**src/rtl/alu_arb_pkg.sv**
```systemverilog
// Shared types for the main_alu arbiter.
// Holds the requester id and the per-stage in-flight tracking record.
package alu_arb_pkg;

  localparam int XLEN_DEF    = 32;
  localparam int OPSEL_W_DEF = 4;

  typedef enum logic {
    REQ0 = 1'b0,
    REQ1 = 1'b1
  } req_id_t;

  typedef struct packed {
    logic    valid;
    req_id_t owner;
  } stage_t;

endpackage

```
**src/rtl/rr_arbiter2.sv**
```systemverilog
// Two-way round-robin arbiter with a one-hot combinational grant.
// The pointer names the requester that wins a tie and moves past every winner.
module rr_arbiter2
  import alu_arb_pkg::*;
(
  input  logic       i_clk,
  input  logic       i_rst_n,
  input  logic [1:0] i_valid,
  output logic [1:0] o_grant
);

  req_id_t ptr_q, ptr_d;

  // NOTE: every combinational output gets a default first so no path can infer a latch.
  always_comb begin
    o_grant = 2'b00;
    case (i_valid)
      2'b01:   o_grant = 2'b01;
      2'b10:   o_grant = 2'b10;
      2'b11:   o_grant = (ptr_q == REQ0) ? 2'b01 : 2'b10;
      default: o_grant = 2'b00;
    endcase
  end

  always_comb begin
    ptr_d = ptr_q;
    if (o_grant[0]) begin
      ptr_d = REQ1;
    end else if (o_grant[1]) begin
      ptr_d = REQ0;
    end
  end

  // NOTE: sequential state uses non-blocking assignments so all registers update together.
  always_ff @(posedge i_clk or negedge i_rst_n) begin
    if (!i_rst_n) begin
      ptr_q <= REQ0;
    end else begin
      ptr_q <= ptr_d;
    end
  end

endmodule

```
**src/rtl/main_alu_arbiter.sv**
```systemverilog
// Shares one registered main_alu between two requesters, tracks each op's owner
// through the ALU latency and returns the result as a one-cycle response pulse.
module main_alu_arbiter
  import alu_arb_pkg::*;
#(
  parameter int XLEN        = XLEN_DEF,
  parameter int OPSEL_W     = OPSEL_W_DEF,
  parameter int ALU_LATENCY = 1
) (
  input  logic               i_clk,
  input  logic               i_rst_n,
  input  logic               i_req0_valid,
  output logic               o_req0_ready,
  input  logic [XLEN-1:0]    i_req0_op1,
  input  logic [XLEN-1:0]    i_req0_op2,
  input  logic [OPSEL_W-1:0] i_req0_opsel,
  input  logic               i_req1_valid,
  output logic               o_req1_ready,
  input  logic [XLEN-1:0]    i_req1_op1,
  input  logic [XLEN-1:0]    i_req1_op2,
  input  logic [OPSEL_W-1:0] i_req1_opsel,
  input  logic [1:0]         i_flush,
  output logic [XLEN-1:0]    o_alu_op1,
  output logic [XLEN-1:0]    o_alu_op2,
  output logic [OPSEL_W-1:0] o_alu_opsel,
  input  logic [XLEN-1:0]    i_alu_out,
  output logic               o_rsp0_valid,
  output logic               o_rsp1_valid,
  output logic [XLEN-1:0]    o_rsp_data,
  output logic               o_busy
);

  logic [1:0] req_valid;
  logic [1:0] grant;
  logic       issue;
  req_id_t    grant_id;

  // Requests are masked while reset is held so ready and the ALU drive read zero at once.
  assign req_valid = {i_req1_valid, i_req0_valid} & {2{i_rst_n}};

  rr_arbiter2 u_rr (
    .i_clk   (i_clk),
    .i_rst_n (i_rst_n),
    .i_valid (req_valid),
    .o_grant (grant)
  );

  assign o_req0_ready = grant[0];
  assign o_req1_ready = grant[1];
  assign issue        = |grant;
  assign grant_id     = grant[1] ? REQ1 : REQ0;

  always_comb begin
    o_alu_op1   = '0;
    o_alu_op2   = '0;
    o_alu_opsel = '0;
    if (grant[0]) begin
      o_alu_op1   = i_req0_op1;
      o_alu_op2   = i_req0_op2;
      o_alu_opsel = i_req0_opsel;
    end else if (grant[1]) begin
      o_alu_op1   = i_req1_op1;
      o_alu_op2   = i_req1_op2;
      o_alu_opsel = i_req1_opsel;
    end
  end

  stage_t [ALU_LATENCY-1:0] stage_q;
  stage_t [ALU_LATENCY-1:0] stage_d;
  stage_t [ALU_LATENCY-1:0] stage_live;
  stage_t                   out_stage;

  // A flush kills matching stages this cycle, including the one being presented as a response.
  always_comb begin
    stage_live = stage_q;
    for (int k = 0; k < ALU_LATENCY; k++) begin
      if (i_flush[stage_q[k].owner]) begin
        stage_live[k].valid = 1'b0;
      end
    end
  end

  always_comb begin
    stage_d          = '0;
    stage_d[0].valid = issue & ~i_flush[grant_id];
    stage_d[0].owner = grant_id;
    for (int k = 1; k < ALU_LATENCY; k++) begin
      stage_d[k] = stage_live[k-1];
    end
  end

  // NOTE: only the tracking bits need reset; result data is never stored here.
  always_ff @(posedge i_clk or negedge i_rst_n) begin
    if (!i_rst_n) begin
      stage_q <= '0;
    end else begin
      stage_q <= stage_d;
    end
  end

  assign out_stage    = stage_live[ALU_LATENCY-1];
  assign o_rsp0_valid = out_stage.valid && (out_stage.owner == REQ0);
  assign o_rsp1_valid = out_stage.valid && (out_stage.owner == REQ1);
  assign o_rsp_data   = out_stage.valid ? i_alu_out : '0;

  always_comb begin
    o_busy = 1'b0;
    for (int k = 0; k < ALU_LATENCY; k++) begin
      o_busy = o_busy | stage_live[k].valid;
    end
  end

endmodule

```
**config.mk**
```make
export PLATFORM = ihp-sg13g2
export DESIGN_NAME = main_alu_arbiter
export DESIGN_NICKNAME = d
export VERILOG_FILES = /design/src/rtl/alu_arb_pkg.sv /design/src/rtl/rr_arbiter2.sv /design/src/rtl/main_alu_arbiter.sv
export SDC_FILE = /design/constraint.sdc
export NUM_CORES = 1
export LEC_CHECK = 0
export ABC_AREA = 1
export BUFFER_PORTS_ARGS = -buffer_cell sg13g2_buf_4
export CORE_ASPECT_RATIO = 0.7
export CORE_MARGIN = 17
export CORE_UTILIZATION = 28
export CTS_BUF_LIST = sg13g2_buf_8
export DETAILED_ROUTE_END_ITERATION = 10
export GPL_TIMING_DRIVEN = 0
export PLACE_DENSITY = 0.8
export SKIP_CTS_REPAIR_TIMING = 1
export SLEW_MARGIN = 0
export SYNTH_ARGS = -nofsm -noshare
export SYNTH_HDL_FRONTEND = slang
export SYNTH_SLANG_ARGS = --single-unit
```
**constraint.sdc**
```tcl
create_clock -name i_clk -period 0.85 [get_ports i_clk]
set_clock_uncertainty 0.1 [all_clocks]
set_input_delay 0.17 -clock i_clk [delete_from_list [all_inputs] [get_ports i_clk]]
set_output_delay 0.17 -clock i_clk [all_outputs]
set_load 0.005 [all_outputs]
```
Word level (Yosys, flattened, before mapping):

Index checks and enable logic that the tools add are counted.

* add/subtract/negate cells: 0
* multipliers: 0
* divide/modulo/power cells: 0
* $lt $le $gt $ge: 2
* equal/unequal tests: 3
* shift-type cells: 0
* multiplexer cells: 17
* bitwise gates (word level): 4
* reduce and logical (&&, ||, !) cells: 4

Operators by type and width (count)
* 32-bit 2-to-1 mux: 5
* 1-bit 2-to-1 mux: 8
* 4-bit 2-to-1 mux: 2
* 2-bit one-hot mux with 3 select lines: 1
* 2-bit equality test (second input constant): 2
* 1-bit by 2-bit < comparator with 1-bit output (second input constant): 2
* 2-bit bitwise AND: 1
* 2-bit by 1-bit equality test with 1-bit output (second input constant): 1
* 1-bit logical AND: 2
* 2-bit 2-to-1 mux: 1
* 1-bit inverter: 2
* 2-bit nonzero test: 1
* 2-bit OR reduction: 1
* 1-bit bitwise AND: 1

* flip-flop bits (word level): 3
* bits in latches: 0
* RAM bits: 0
* bits in read-only memories: 0
* bits of input ports: 174
* output and inout bits: 105
* logic and storage cells: 33
* memories kept: 0

Logic depth before layout (Yosys ltp):

Gate-level depths: netlist of the first run.

* depth after elaboration: 8
* mapped depth: 7
* mapped depth without buffers: 6

Hierarchy:

From an unflattened synthesis of the first run, not the netlist that was laid out.

* cell total of the unflattened synthesis: 285
* area, all modules: 2378.7 um^2

Modules (own cells, without submodules)
* main_alu_arbiter: times used 1, cells each 275, area each 2233.5 um^2, seq. area each 98.0 um^2
* rr_arbiter2: times used 1, cells each 10, area each 145.2 um^2, seq. area each 49.0 um^2

Least setup slack after synthesis of the first run:

Ideal clock, no wire load.

* path kind: register -> output
* start: register u_rr.ptr_q
* end: output o_alu_op1[21]
* arrival: 0.613 ns
* required time: 0.580 ns
* slack: -0.033 ns
* cell stages (with the launch flop): 8
* path buffers: 3
* cells stage by stage: dfrbpq_1 > inv_1 > nand2_1 > nand2_2 > buf_8 > buf_16 > buf_16 > o21ai_1

* longest elaborated chain between the ends: 4

RTL lines
* start, declared: RTL line rr_arbiter2.sv:12 `req_id_t ptr_q, ptr_d;`
* start signal, assigned: RTL line rr_arbiter2.sv:39 `ptr_q <= ptr_d;`
* 2-bit 2-to-1 mux *: RTL line rr_arbiter2.sv:20 `2'b11: o_grant = (ptr_q == REQ0) ? 2'b01 : 2'b10;`
* 2-bit one-hot mux with 3 select lines *: RTL line rr_arbiter2.sv:17 `case (i_valid)`
* 32-bit 2-to-1 mux: RTL line main_alu_arbiter.sv:61 `end else if (grant[1]) begin`
* 32-bit 2-to-1 mux *: RTL line main_alu_arbiter.sv:57 `if (grant[0]) begin`
* end, declared: RTL line main_alu_arbiter.sv:23 `output logic [XLEN-1:0] o_alu_op1,`

Mark *: on every way between the ends. The rest lies on a longest branch, timed or not.

Final worst setup path of the first run:

* start: register u_rr.ptr_q
* end: output o_alu_opsel[1]

* longest elaborated chain between the ends: 4

RTL lines
* 2-bit 2-to-1 mux *: RTL line rr_arbiter2.sv:20
* 2-bit one-hot mux with 3 select lines *: RTL line rr_arbiter2.sv:17
* 4-bit 2-to-1 mux: RTL line main_alu_arbiter.sv:61
* 4-bit 2-to-1 mux *: RTL line main_alu_arbiter.sv:57
* end, declared: RTL line main_alu_arbiter.sv:25 `output logic [OPSEL_W-1:0] o_alu_opsel,`

Marks and branches as above.

==> impl_metrics.toml, run 1 <==
[synthesis]
ys_ff_latch = 3
syn_inst = 284
yosysUniqueCellTypes = 16
yosys_warnings = 1
synth_top_cell_by_area = "o21ai_1"
syn_nets = 458
synth_top_area_frac = 0.253
netlist_top_cells_area = "o21ai_1 (25%), nand2_1 (21%), inv_1 (17%)"
ys_seq_area_frac = 0.0585
synth_area_per_cell_sq_um = 8.84
netlist_area_sq_um = 2510

[grt]
grt_max_degree = 9
grt_pass1_vias = 2781
antenna_found_initial = 0
grt_pass1_wl_um = 21600
grt_use_total = 0.117
gr-total-overflow = 0

[critical_path]
crit_path_end_kind = "primary output"
cp.buffers_inverters = 7
critical-path-top-delay-family = "buffers and inverters"
cp.required_ns = 0.58
slowest_stage = "dfrbpq_2"
criticalPathCategory = "reg2out"
cp_cell_sequence = "inv_4 > nand2_2 > nand2_2 > buf_8 > buf_16 > buf_16 > buf_2 > buf_16 > o21ai_1 > buf_4"
start_kind = "flop"
slowest_delay_ns = 0.20
cp_common_cell = "buf_16"
arrival_ns = 1.08
cp_max_fo = 6

[status]
status = "finished, violations left"
violations = "negative setup slack"

[floorplanning]
n_tap_cell = 0
die_area_sq_um = 16700
initial_core_util = 0.294
chipWidth_um = 147
core_area_sq_um = 8530
rows = 20
pin_count = 279
fp.dieH_um = 113

[power_and_ir_drop]
p_leak_nw = 185
powerDensity_nw_per_um2 = 269
max-vdd-ir-drop_mv = 6.78

[flow_run]
maxCapViolations = 0

[finish]
nets = 778
n_antenna_cell = 0
final_cell_count_no_fill = 603
drive_gt1_frac = 0.592
nFillCells = 281
syn_to_final_growth_pct = 198

[placed_design]
portBuffers = 278
placed_cells = 579
gp_congestion = 0.615
hpwl_um = 14200
dp_slack_ns = -0.703

[clocking]
cts_buffers = 3
cts_sinks = 3
cts-htree-levels = 1
clk_latency_ns = 0.12
clkTransAtPathRegs_ns = 0.02
cts_tree = "built"
clockBufferDepth = 2
cts_root_buf = "buf_8"

[timing]
tightest_slew_ns = 0.124
drv_slew = 0
finalWorstSetupSlack_ns = -0.504
finalHoldViolCount = 0
drv_fanout = 0
fin_setup_tns_ns = -41.38
setup_viol_count_final = 107
clock.fmax_mhz = 738
finalCritPeriodShare = 1.59
rsz0062_at_grt = "true"
min_period_ns = 1.35
slew-limit-headroom = 0.950

[drt]
viasPerCell = 4.70
dr_wl_metal3_um = 7150
vias = 2836
ant_nets = 0
metal4_length_um = 398
wl_metal2_um = 9100
drc_errors = 0
dr.pass1.iters = 4
wire_per_inst_um = 27.6
drt_iter0_drc = 138
drt-total-wl_um = 16700

[min_path]
hold_path_class = "in2async"
==> cell type report <==
cell class	count	area, sq um	share of cell area
plain buffers	20	544	0.0726
flip-flops and latches	3	149	0.0198
inverters	78	434	0.0579
repair buffers	315	4660	0.622
clock inverters	1	5.44	0.000726
multi-input cells	183	1630	0.217
clock buffers	3	70.8	0.00944
==> flip-flops by register name, indices dropped and copies added, names as in the netlist <==
signal and cells:
stage_q 1, out_stage 1, u_rr.ptr_q 1
==> Yosys cell counts (all sizes together) <==
| master | number |
|---|---|
| nand2 | 76 |
| nor3 | 1 |
| nor2b | 32 |
| dfrbpq | 3 |
| nand2b | 1 |
| nor2 | 1 |
| nand3 | 1 |
| o21ai | 70 |
| buf | 20 |
| a21oi | 1 |
| inv | 78 |
==> cells in the final DEF, fill, tap and decap left out, drive strengths merged <==
cell type  synthesis  layout
buf               20     338
inv               78      79
nand2             76      76
o21ai             70      70
nor2b             32      32
dfrbpq             3       3
nor2               1       1
a21oi              1       1
nor3               1       1
nand3              1       1
nand2b             1       1
==> through the flow <==
step           utilization  hold WS [ns]  power, mW  cell area, sq um
2_1_floorplan            -         0.167      0.571              2510
3_3_place_gp         0.768         0.207       1.41              6550
6_report             0.879         0.151       2.01              7500
4_1_cts              0.791         0.143       1.79              6750
3_5_place_dp         0.782         0.209       1.46              6670
5_1_grt              0.879         0.147       2.11              7500
==> per-layer routing <==
layer   share of wire  GRT usage  vias up
Metal5              0          0        -
Metal4          0.024          0        0
Metal3           0.43      0.191       82
Metal2           0.55      0.293     1279
Metal1              -          -     1475
==> power by group <==
| part | internal (mW) | switching (mW) |
|---|---|---|
| registers | 0.208 | 0.00747 |
| clock network | 0.262 | 0.0710 |
| logic | 0.992 | 0.474 |
==> worst paths after layout <==
check | from | to | cells after the start | slack [ns]
worst max-delay path | u_rr.ptr_q | o_alu_opsel[1] | 10 | -0.50
worst min-delay path | i_rst_n | u_rr.ptr_q | 1 | 0.15
worst max register to register | u_rr.ptr_q | stage_q[1] | 9 | -0.08
worst min register to register | u_rr.ptr_q | u_rr.ptr_q | 3 | 0.30
max in group asynchronous | i_rst_n | stage_q[1] | 1 | 0.48
min in group i_clk | i_flush[1] | stage_q[1] | 3 | 0.19
==> cells by family (layout without fill, tap and decap cells) <==
group | Yosys count | in the layout | share of synthesized area
simple gates | 112 | 112 | 0.353
flops | 3 | 3 | 0.0585
compound gates | 71 | 71 | 0.259
buf+inv | 98 | 417 | 0.329
Note: power is estimated with default switching activity, not from simulation.
==> inputs of run 2 (changes only) <==
--- a/config.mk
+++ b/config.mk
@@ -9,13 +9,16 @@
 export BUFFER_PORTS_ARGS = -buffer_cell sg13g2_buf_4
 export CORE_ASPECT_RATIO = 0.7
 export CORE_MARGIN = 17
-export CORE_UTILIZATION = 28
+export CORE_UTILIZATION = 27
 export CTS_BUF_LIST = sg13g2_buf_8
 export DETAILED_ROUTE_END_ITERATION = 10
 export GPL_TIMING_DRIVEN = 0
+export HOLD_SLACK_MARGIN = 0.1
 export PLACE_DENSITY = 0.8
 export SKIP_CTS_REPAIR_TIMING = 1
 export SLEW_MARGIN = 0
 export SYNTH_ARGS = -nofsm -noshare
 export SYNTH_HDL_FRONTEND = slang
+export SYNTH_HIERARCHICAL = 1
 export SYNTH_SLANG_ARGS = --single-unit
+export TNS_END_PERCENT = 10
==> impl_metrics.toml, run 2 <==
[synthesis]
yosys_warnings = 4
ys_seq_area_frac = 0.0618
syn_nets = 459
yosysMostFrequentCell = "inv_1"
ys_ff_latch = 3
syn_inst = 285
ys.flop_type = "dfrbpq_1"
synth_top_cell_by_area = "o21ai_1"
synth_top_area_frac = 0.267
synth_area_per_cell_sq_um = 8.35
yosysUniqueCellTypes = 16
synth_common_cells = "inv_1 (77), nand2_1 (71), o21ai_1 (70)"
netlist_area_sq_um = 2380
netlist_top_cells_area = "o21ai_1 (27%), nand2_1 (22%), inv_1 (18%)"

[drt]
dr.pass1.iters = 4
metal4_length_um = 278
dr_wl_metal3_um = 7110
ant_nets = 0
wire_per_inst_um = 27.5
drc_errors = 0
wl_metal2_um = 8780
drt_iter0_drc = 89
vias = 2706
drt-total-wl_um = 16200
viasPerCell = 4.59

[floorplanning]
die_area_sq_um = 16500
core_area_sq_um = 8460
rows = 20
n_tap_cell = 0
pin_count = 279
chipWidth_um = 146
fp.dieH_um = 113
initial_core_util = 0.281

[timing]
finalWorstSetupSlack_ns = -0.652
rsz0062_at_grt = "true"
fin_setup_tns_ns = -46.56
min_period_ns = 1.50
slew-limit-headroom = 0.943
clock.fmax_mhz = 666
finalHoldViolCount = 0
finalCritPeriodShare = 1.77
drv_slew = 0
setup_viol_count_final = 105
tightest_slew_ns = 0.142
drv_fanout = 0

[power_and_ir_drop]
power_switching_mw = 0.509
p_leak_nw = 187
power_mw = 1.89
internal-power_mw = 1.38
clkPwrFrac = 0.171
powerDensity_nw_per_um2 = 265
swShare = 0.270
max-vdd-ir-drop_mv = 2.61
p_seq_frac = 0.119
pwr-share-comb = 0.710

[grt]
gr-total-overflow = 0
grt_max_degree = 9
antenna_found_initial = 0
grt_pass1_wl_um = 22000
grt_use_total = 0.123
grt_pass1_vias = 2805

[critical_path]
cp.depth = 10
slowest_stage = "dfrbpq_2"
criticalPathCategory = "reg2out"
cp_cell_sequence = "a21oi_2 > buf_8 > nand2b_2 > buf_8 > buf_16 > buf_16 > buf_16 > buf_16 > o21ai_1 > buf_4"
crit_path_end_kind = "primary output"
reg2reg_depth = 5
cp.buffers_inverters = 7
cp_max_fo = 8
cp.required_ns = 0.58
critical-path-top-delay-family = "buffers and inverters"
slowest_delay_ns = 0.21
start_kind = "flop"
arrival_ns = 1.23
cp_common_cell = "buf_16"

[placed_design]
portBuffers = 278
hpwl_um = 14500
gp_congestion = 0.650
placed_cells = 580
dp_slack_ns = -1.10
placed_cell_area_sq_um = 6570

[clocking]
clkTransAtPathRegs_ns = 0.02
cts_buffers = 3
cts_sinks = 3
cts_tree = "built"
cts-htree-levels = 1
clk_latency_ns = 0.12
cts_root_buf = "buf_8"
clockBufferDepth = 2

[finish]
multi_input_area_sq_um = 1630
final_cell_count_no_fill = 589
syn_to_final_growth_pct = 200
nFillCells = 332
drive_gt1_frac = 0.596
design_area_sq_um = 7130
seq_area_sq_um = 151
mostFrequentLayoutCells = "buf_4 (285), inv_1 (75), o21ai_1 (70), nand2_1 (69), nor2b_2 (17)"
nets = 764
n_antenna_cell = 0
layout_commonest_cell = "buf_4"

[status]
status = "finished, violations left"
violations = "negative setup slack"

[flow_run]
maxCapViolations = 0

[min_path]
hold_path_class = "in2async"
run 2: changes by cell type in the layout (fill, tap and decap cells not counted), moves of 2 or more:
cell | previous run | this run
nand2_1 | 50 | 69
buf_1 | 14 | 7
nand2_2 | 26 | 5
buf_8 | 21 | 14
buf_2 | 10 | 12
a21oi_2 | 1 | 3
inv_4 | 1 | 4
nor2b_2 | 1 | 17
buf_16 | 11 | 6
nor2b_1 | 31 | 15
buf_4 | 282 | 285
run 2: cell families after synthesis:
group | after synthesis | share of synthesized area
AO/OA/AOI/OAI | 73 | 0.283
AND/OR/NAND/NOR | 109 | 0.364
buffers and inverters | 100 | 0.291
flip-flops | 3 | 0.0618
run 2: worst reg2reg max path, delay by kind of cell (launching register included):
family,cells,stage delay [ns]
AO/OA/AOI/OAI,2,0.15
buffers and inverters,2,0.19
flip-flops,1,0.20
AND/OR/NAND/NOR,1,0.07
run 2: final timing paths:
path / slack (ns) / end / start
setup reg to reg: 0.01 / stage_q[1] / u_rr/ptr_q
setup / recovery: -0.65 / o_alu_op1[12] / u_rr/ptr_q
min in group i_clk: 0.13 / stage_q[1] / i_flush[1]
max in group asynchronous: 0.51 / u_rr/ptr_q / i_rst_n
hold / removal: 0.12 / out_stage[0] / i_rst_n
hold reg to reg: 0.24 / u_rr/ptr_q / u_rr/ptr_q
run 2: area by class of cell:
cell class              count  area share
repair buffers            301       0.629
multi-input cells         182       0.228
inverters                  79      0.0636
plain buffers              20      0.0476
flip-flops and latches      3      0.0211
clock buffers               3     0.00992
clock inverters             1    0.000763
run 2: layer usage:
layer   global-route usage  vias to the layer above  part of all wire
Metal4             0.00145                        0             0.017
Metal1                   -                     1447                 -
Metal3               0.201                       45              0.44
Metal2               0.304                     1214              0.54
Metal5                   0                        -                 0
run 2: per-stage QoR:
stage | utilization | hold slack, ns
after CTS | 0.786 | 0.123
after global placement | 0.762 | 0.235
after detailed placement | 0.777 | 0.243
final | 0.844 | 0.118
after floorplan | - | 0.151
after global routing | 0.844 | 0.118
run 2: power by group through the flow:
stage | sequential (mW) | combinational [mW] | clock [mW]
after floorplan | 0.220 | 0.322 | 0
after global placement | 0.221 | 1.14 | 0
after detailed placement | 0.223 | 1.19 | 0
after CTS | 0.221 | 1.20 | 0.326
after global routing | 0.226 | 1.42 | 0.340
final | 0.225 | 1.34 | 0.323
==> inputs of run 3 (changes only) <==
--- a/config.mk
+++ b/config.mk
@@ -5,16 +5,15 @@
 export SDC_FILE = /design/constraint.sdc
 export NUM_CORES = 1
 export LEC_CHECK = 0
-export ABC_AREA = 1
 export BUFFER_PORTS_ARGS = -buffer_cell sg13g2_buf_4
 export CORE_ASPECT_RATIO = 0.7
 export CORE_MARGIN = 17
-export CORE_UTILIZATION = 27
+export CORE_UTILIZATION = 31
 export CTS_BUF_LIST = sg13g2_buf_8
 export DETAILED_ROUTE_END_ITERATION = 10
 export GPL_TIMING_DRIVEN = 0
 export HOLD_SLACK_MARGIN = 0.1
-export PLACE_DENSITY = 0.8
+export PLACE_DENSITY = 0.86
 export SKIP_CTS_REPAIR_TIMING = 1
 export SLEW_MARGIN = 0
 export SYNTH_ARGS = -nofsm -noshare
==> impl_metrics.toml, run 3 <==
[status]
status = "finished, violations left"
violations = "negative setup slack"

[critical_path]
cp_max_fo = 8
crit_path_end_kind = "primary output"
criticalPathCategory = "reg2out"
cp.required_ns = 0.58
start_kind = "flop"
arrival_ns = 1.14

[finish]
drive_gt1_frac = 0.647
layout_commonest_cell = "buf_4"
fin_util = 0.947
nets = 806
mostFrequentLayoutCells = "buf_4 (280), nand2_1 (108), o21ai_1 (69), inv_1 (34), nor3_2 (31)"
n_antenna_cell = 0
syn_to_final_growth_pct = 194

[drt]
drt_iter0_drc = 274
drt-total-wl_um = 22200
viasPerCell = 5.82
drc_errors = 0
dr.pass1.iters = 4
ant_nets = 0
vias = 3675
wire_per_inst_um = 35.2

[power_and_ir_drop]
powerDensity_nw_per_um2 = 272
pwr-share-comb = 0.765
internal-power_mw = 1.65
max-vdd-ir-drop_mv = 6.21
p_leak_nw = 197
clkPwrFrac = 0.142
swShare = 0.310
power_switching_mw = 0.740
p_seq_frac = 0.093

[placed_design]
dp_slack_ns = -1.02
portBuffers = 278
hpwl_um = 15600
gp_congestion = 0.662

[timing]
finalCritPeriodShare = 1.66
min_period_ns = 1.41
drv_fanout = 0
setup_viol_count_final = 106
drv_slew = 0
finalWorstSetupSlack_ns = -0.564
clock.fmax_mhz = 707
finalHoldViolCount = 0
whs_ns = 0.106
tightest_slew_ns = 0.167
rsz0062_at_grt = "true"
slew-limit-headroom = 0.934

[floorplanning]
die_area_sq_um = 17600
fp.dieH_um = 116
initial_core_util = 0.322
n_tap_cell = 0
pin_count = 279
core_area_sq_um = 9260
chipWidth_um = 151
rows = 21

[grt]
grt_pass1_vias = 3165
grt_use_total = 0.125
grt_pass1_wl_um = 24800
grt_max_degree = 9
antenna_found_initial = 0
gr-total-overflow = 0

[clocking]
cts_sinks = 3
clk_latency_ns = 0.12
cts_root_buf = "buf_8"
cts_tree = "built"
clockBufferDepth = 2
clkTransAtPathRegs_ns = 0.02
cts_buffers = 3
cts-htree-levels = 1

[synthesis]
yosysUniqueCellTypes = 17
netlist_area_sq_um = 2980
syn_inst = 319
yosys_warnings = 4
synth_top_area_frac = 0.331
netlist_top_cells_area = "nand2_1 (33%), o21ai_1 (21%), nor3_2 (16%)"
ys.flop_type = "dfrbpq_1"
ys_ff_latch = 3
ys_seq_area_frac = 0.0493
synth_common_cells = "nand2_1 (136), o21ai_1 (69), inv_1 (34)"
synth_top_cell_by_area = "nand2_1"
yosysMostFrequentCell = "nand2_1"
syn_nets = 493
synth_area_per_cell_sq_um = 9.35

[min_path]
hold_path_class = "in2async"

[flow_run]
maxCapViolations = 0
run 3: cell types whose count changed after synthesis, moves of 3 or more:
cell     change
and2_1       +3
buf_1        -6
buf_16       +3
buf_2       +19
buf_4        -3
buf_8        -3
inv_1       -43
nand2_1     +65
nand2_2      -3
nor2b_1     -32
nor3_1       +4
nor3_2      +29
run 3: power by group through the flow:
stage	clock [mW]	combinational [mW]	sequential, mW
2_1_floorplan	0	0.512	0.215
3_5_place_dp	0	1.41	0.217
6_report	0.338	1.82	0.222
4_1_cts	0.335	1.42	0.217
5_1_grt	0.350	1.90	0.224
3_3_place_gp	0	1.34	0.216
run 3: worst max-delay path, stage by stage, from the launching register on:
cell and delay [ns]:
dfrbpq_2 0.20, nand2b_1 0.08, and2_2 0.15, buf_16 0.10, buf_8 0.08, buf_16 0.07, nand2_2 0.05, o21ai_1 0.15
buf_4 0.14
run 3: per-stage QoR:
| stage | area [sq um] | std cells | TNS, ns | power, mW |
|---|---|---|---|---|
| CTS | 7630 | 629 | -78.52 | 1.97 |
| detailed placement | 7550 | 625 | -73.05 | 1.63 |
| finish | 8770 | 631 | -46.89 | 2.39 |
| global placement | 7350 | 597 | -31.43 | 1.56 |
| global route | 8770 | 631 | -51.62 | 2.48 |
| floorplan | 3310 | 319 | -10.71 | 0.727 |
run 3: cell type report:
type,instances,area [sq um]
inverters,35,198
plain buffers,31,942
repair buffers,308,5030
clock inverters,1,5.44
fillers,167,492
clock buffers,3,70.8
multi-input cells,250,2370
flip-flops and latches,3,151
run 3: kinds of logic after synthesis:
logic type,count (synthesis),synth area share
AND/OR/NAND/NOR,178,0.529
AO/OA/AOI/OAI,71,0.216
buffers and inverters,66,0.200
flip-flops,3,0.0493
multiplexers,1,0.00608
run 3: per-layer routing:
metal	wire length, um	share of wire	up-vias	track usage
Metal4	1330	0.060	0	0
Metal2	11400	0.51	1846	0.311
Metal3	9450	0.43	191	0.203
Metal1	-	-	1638	-
Metal5	0	0	-	0
run 3: path summary, 6_finish.rpt:
| path | depth (start not counted) | endpoint | slack, ns | from |
|---|---|---|---|---|
| min in group i_clk | 3 | stage_q[1] | 0.19 | i_flush[1] |
| worst max register to register | 7 | stage_q[1] | -0.17 | u_rr/ptr_q |
| worst max-delay path | 8 | o_alu_op1[29] | -0.56 | u_rr/ptr_q |
| worst min-delay path | 1 | u_rr/ptr_q | 0.11 | i_rst_n |
| max in group asynchronous | 1 | stage_q[1] | 0.52 | i_rst_n |
| worst min register to register | 1 | u_rr/ptr_q | 0.19 | u_rr/ptr_q |
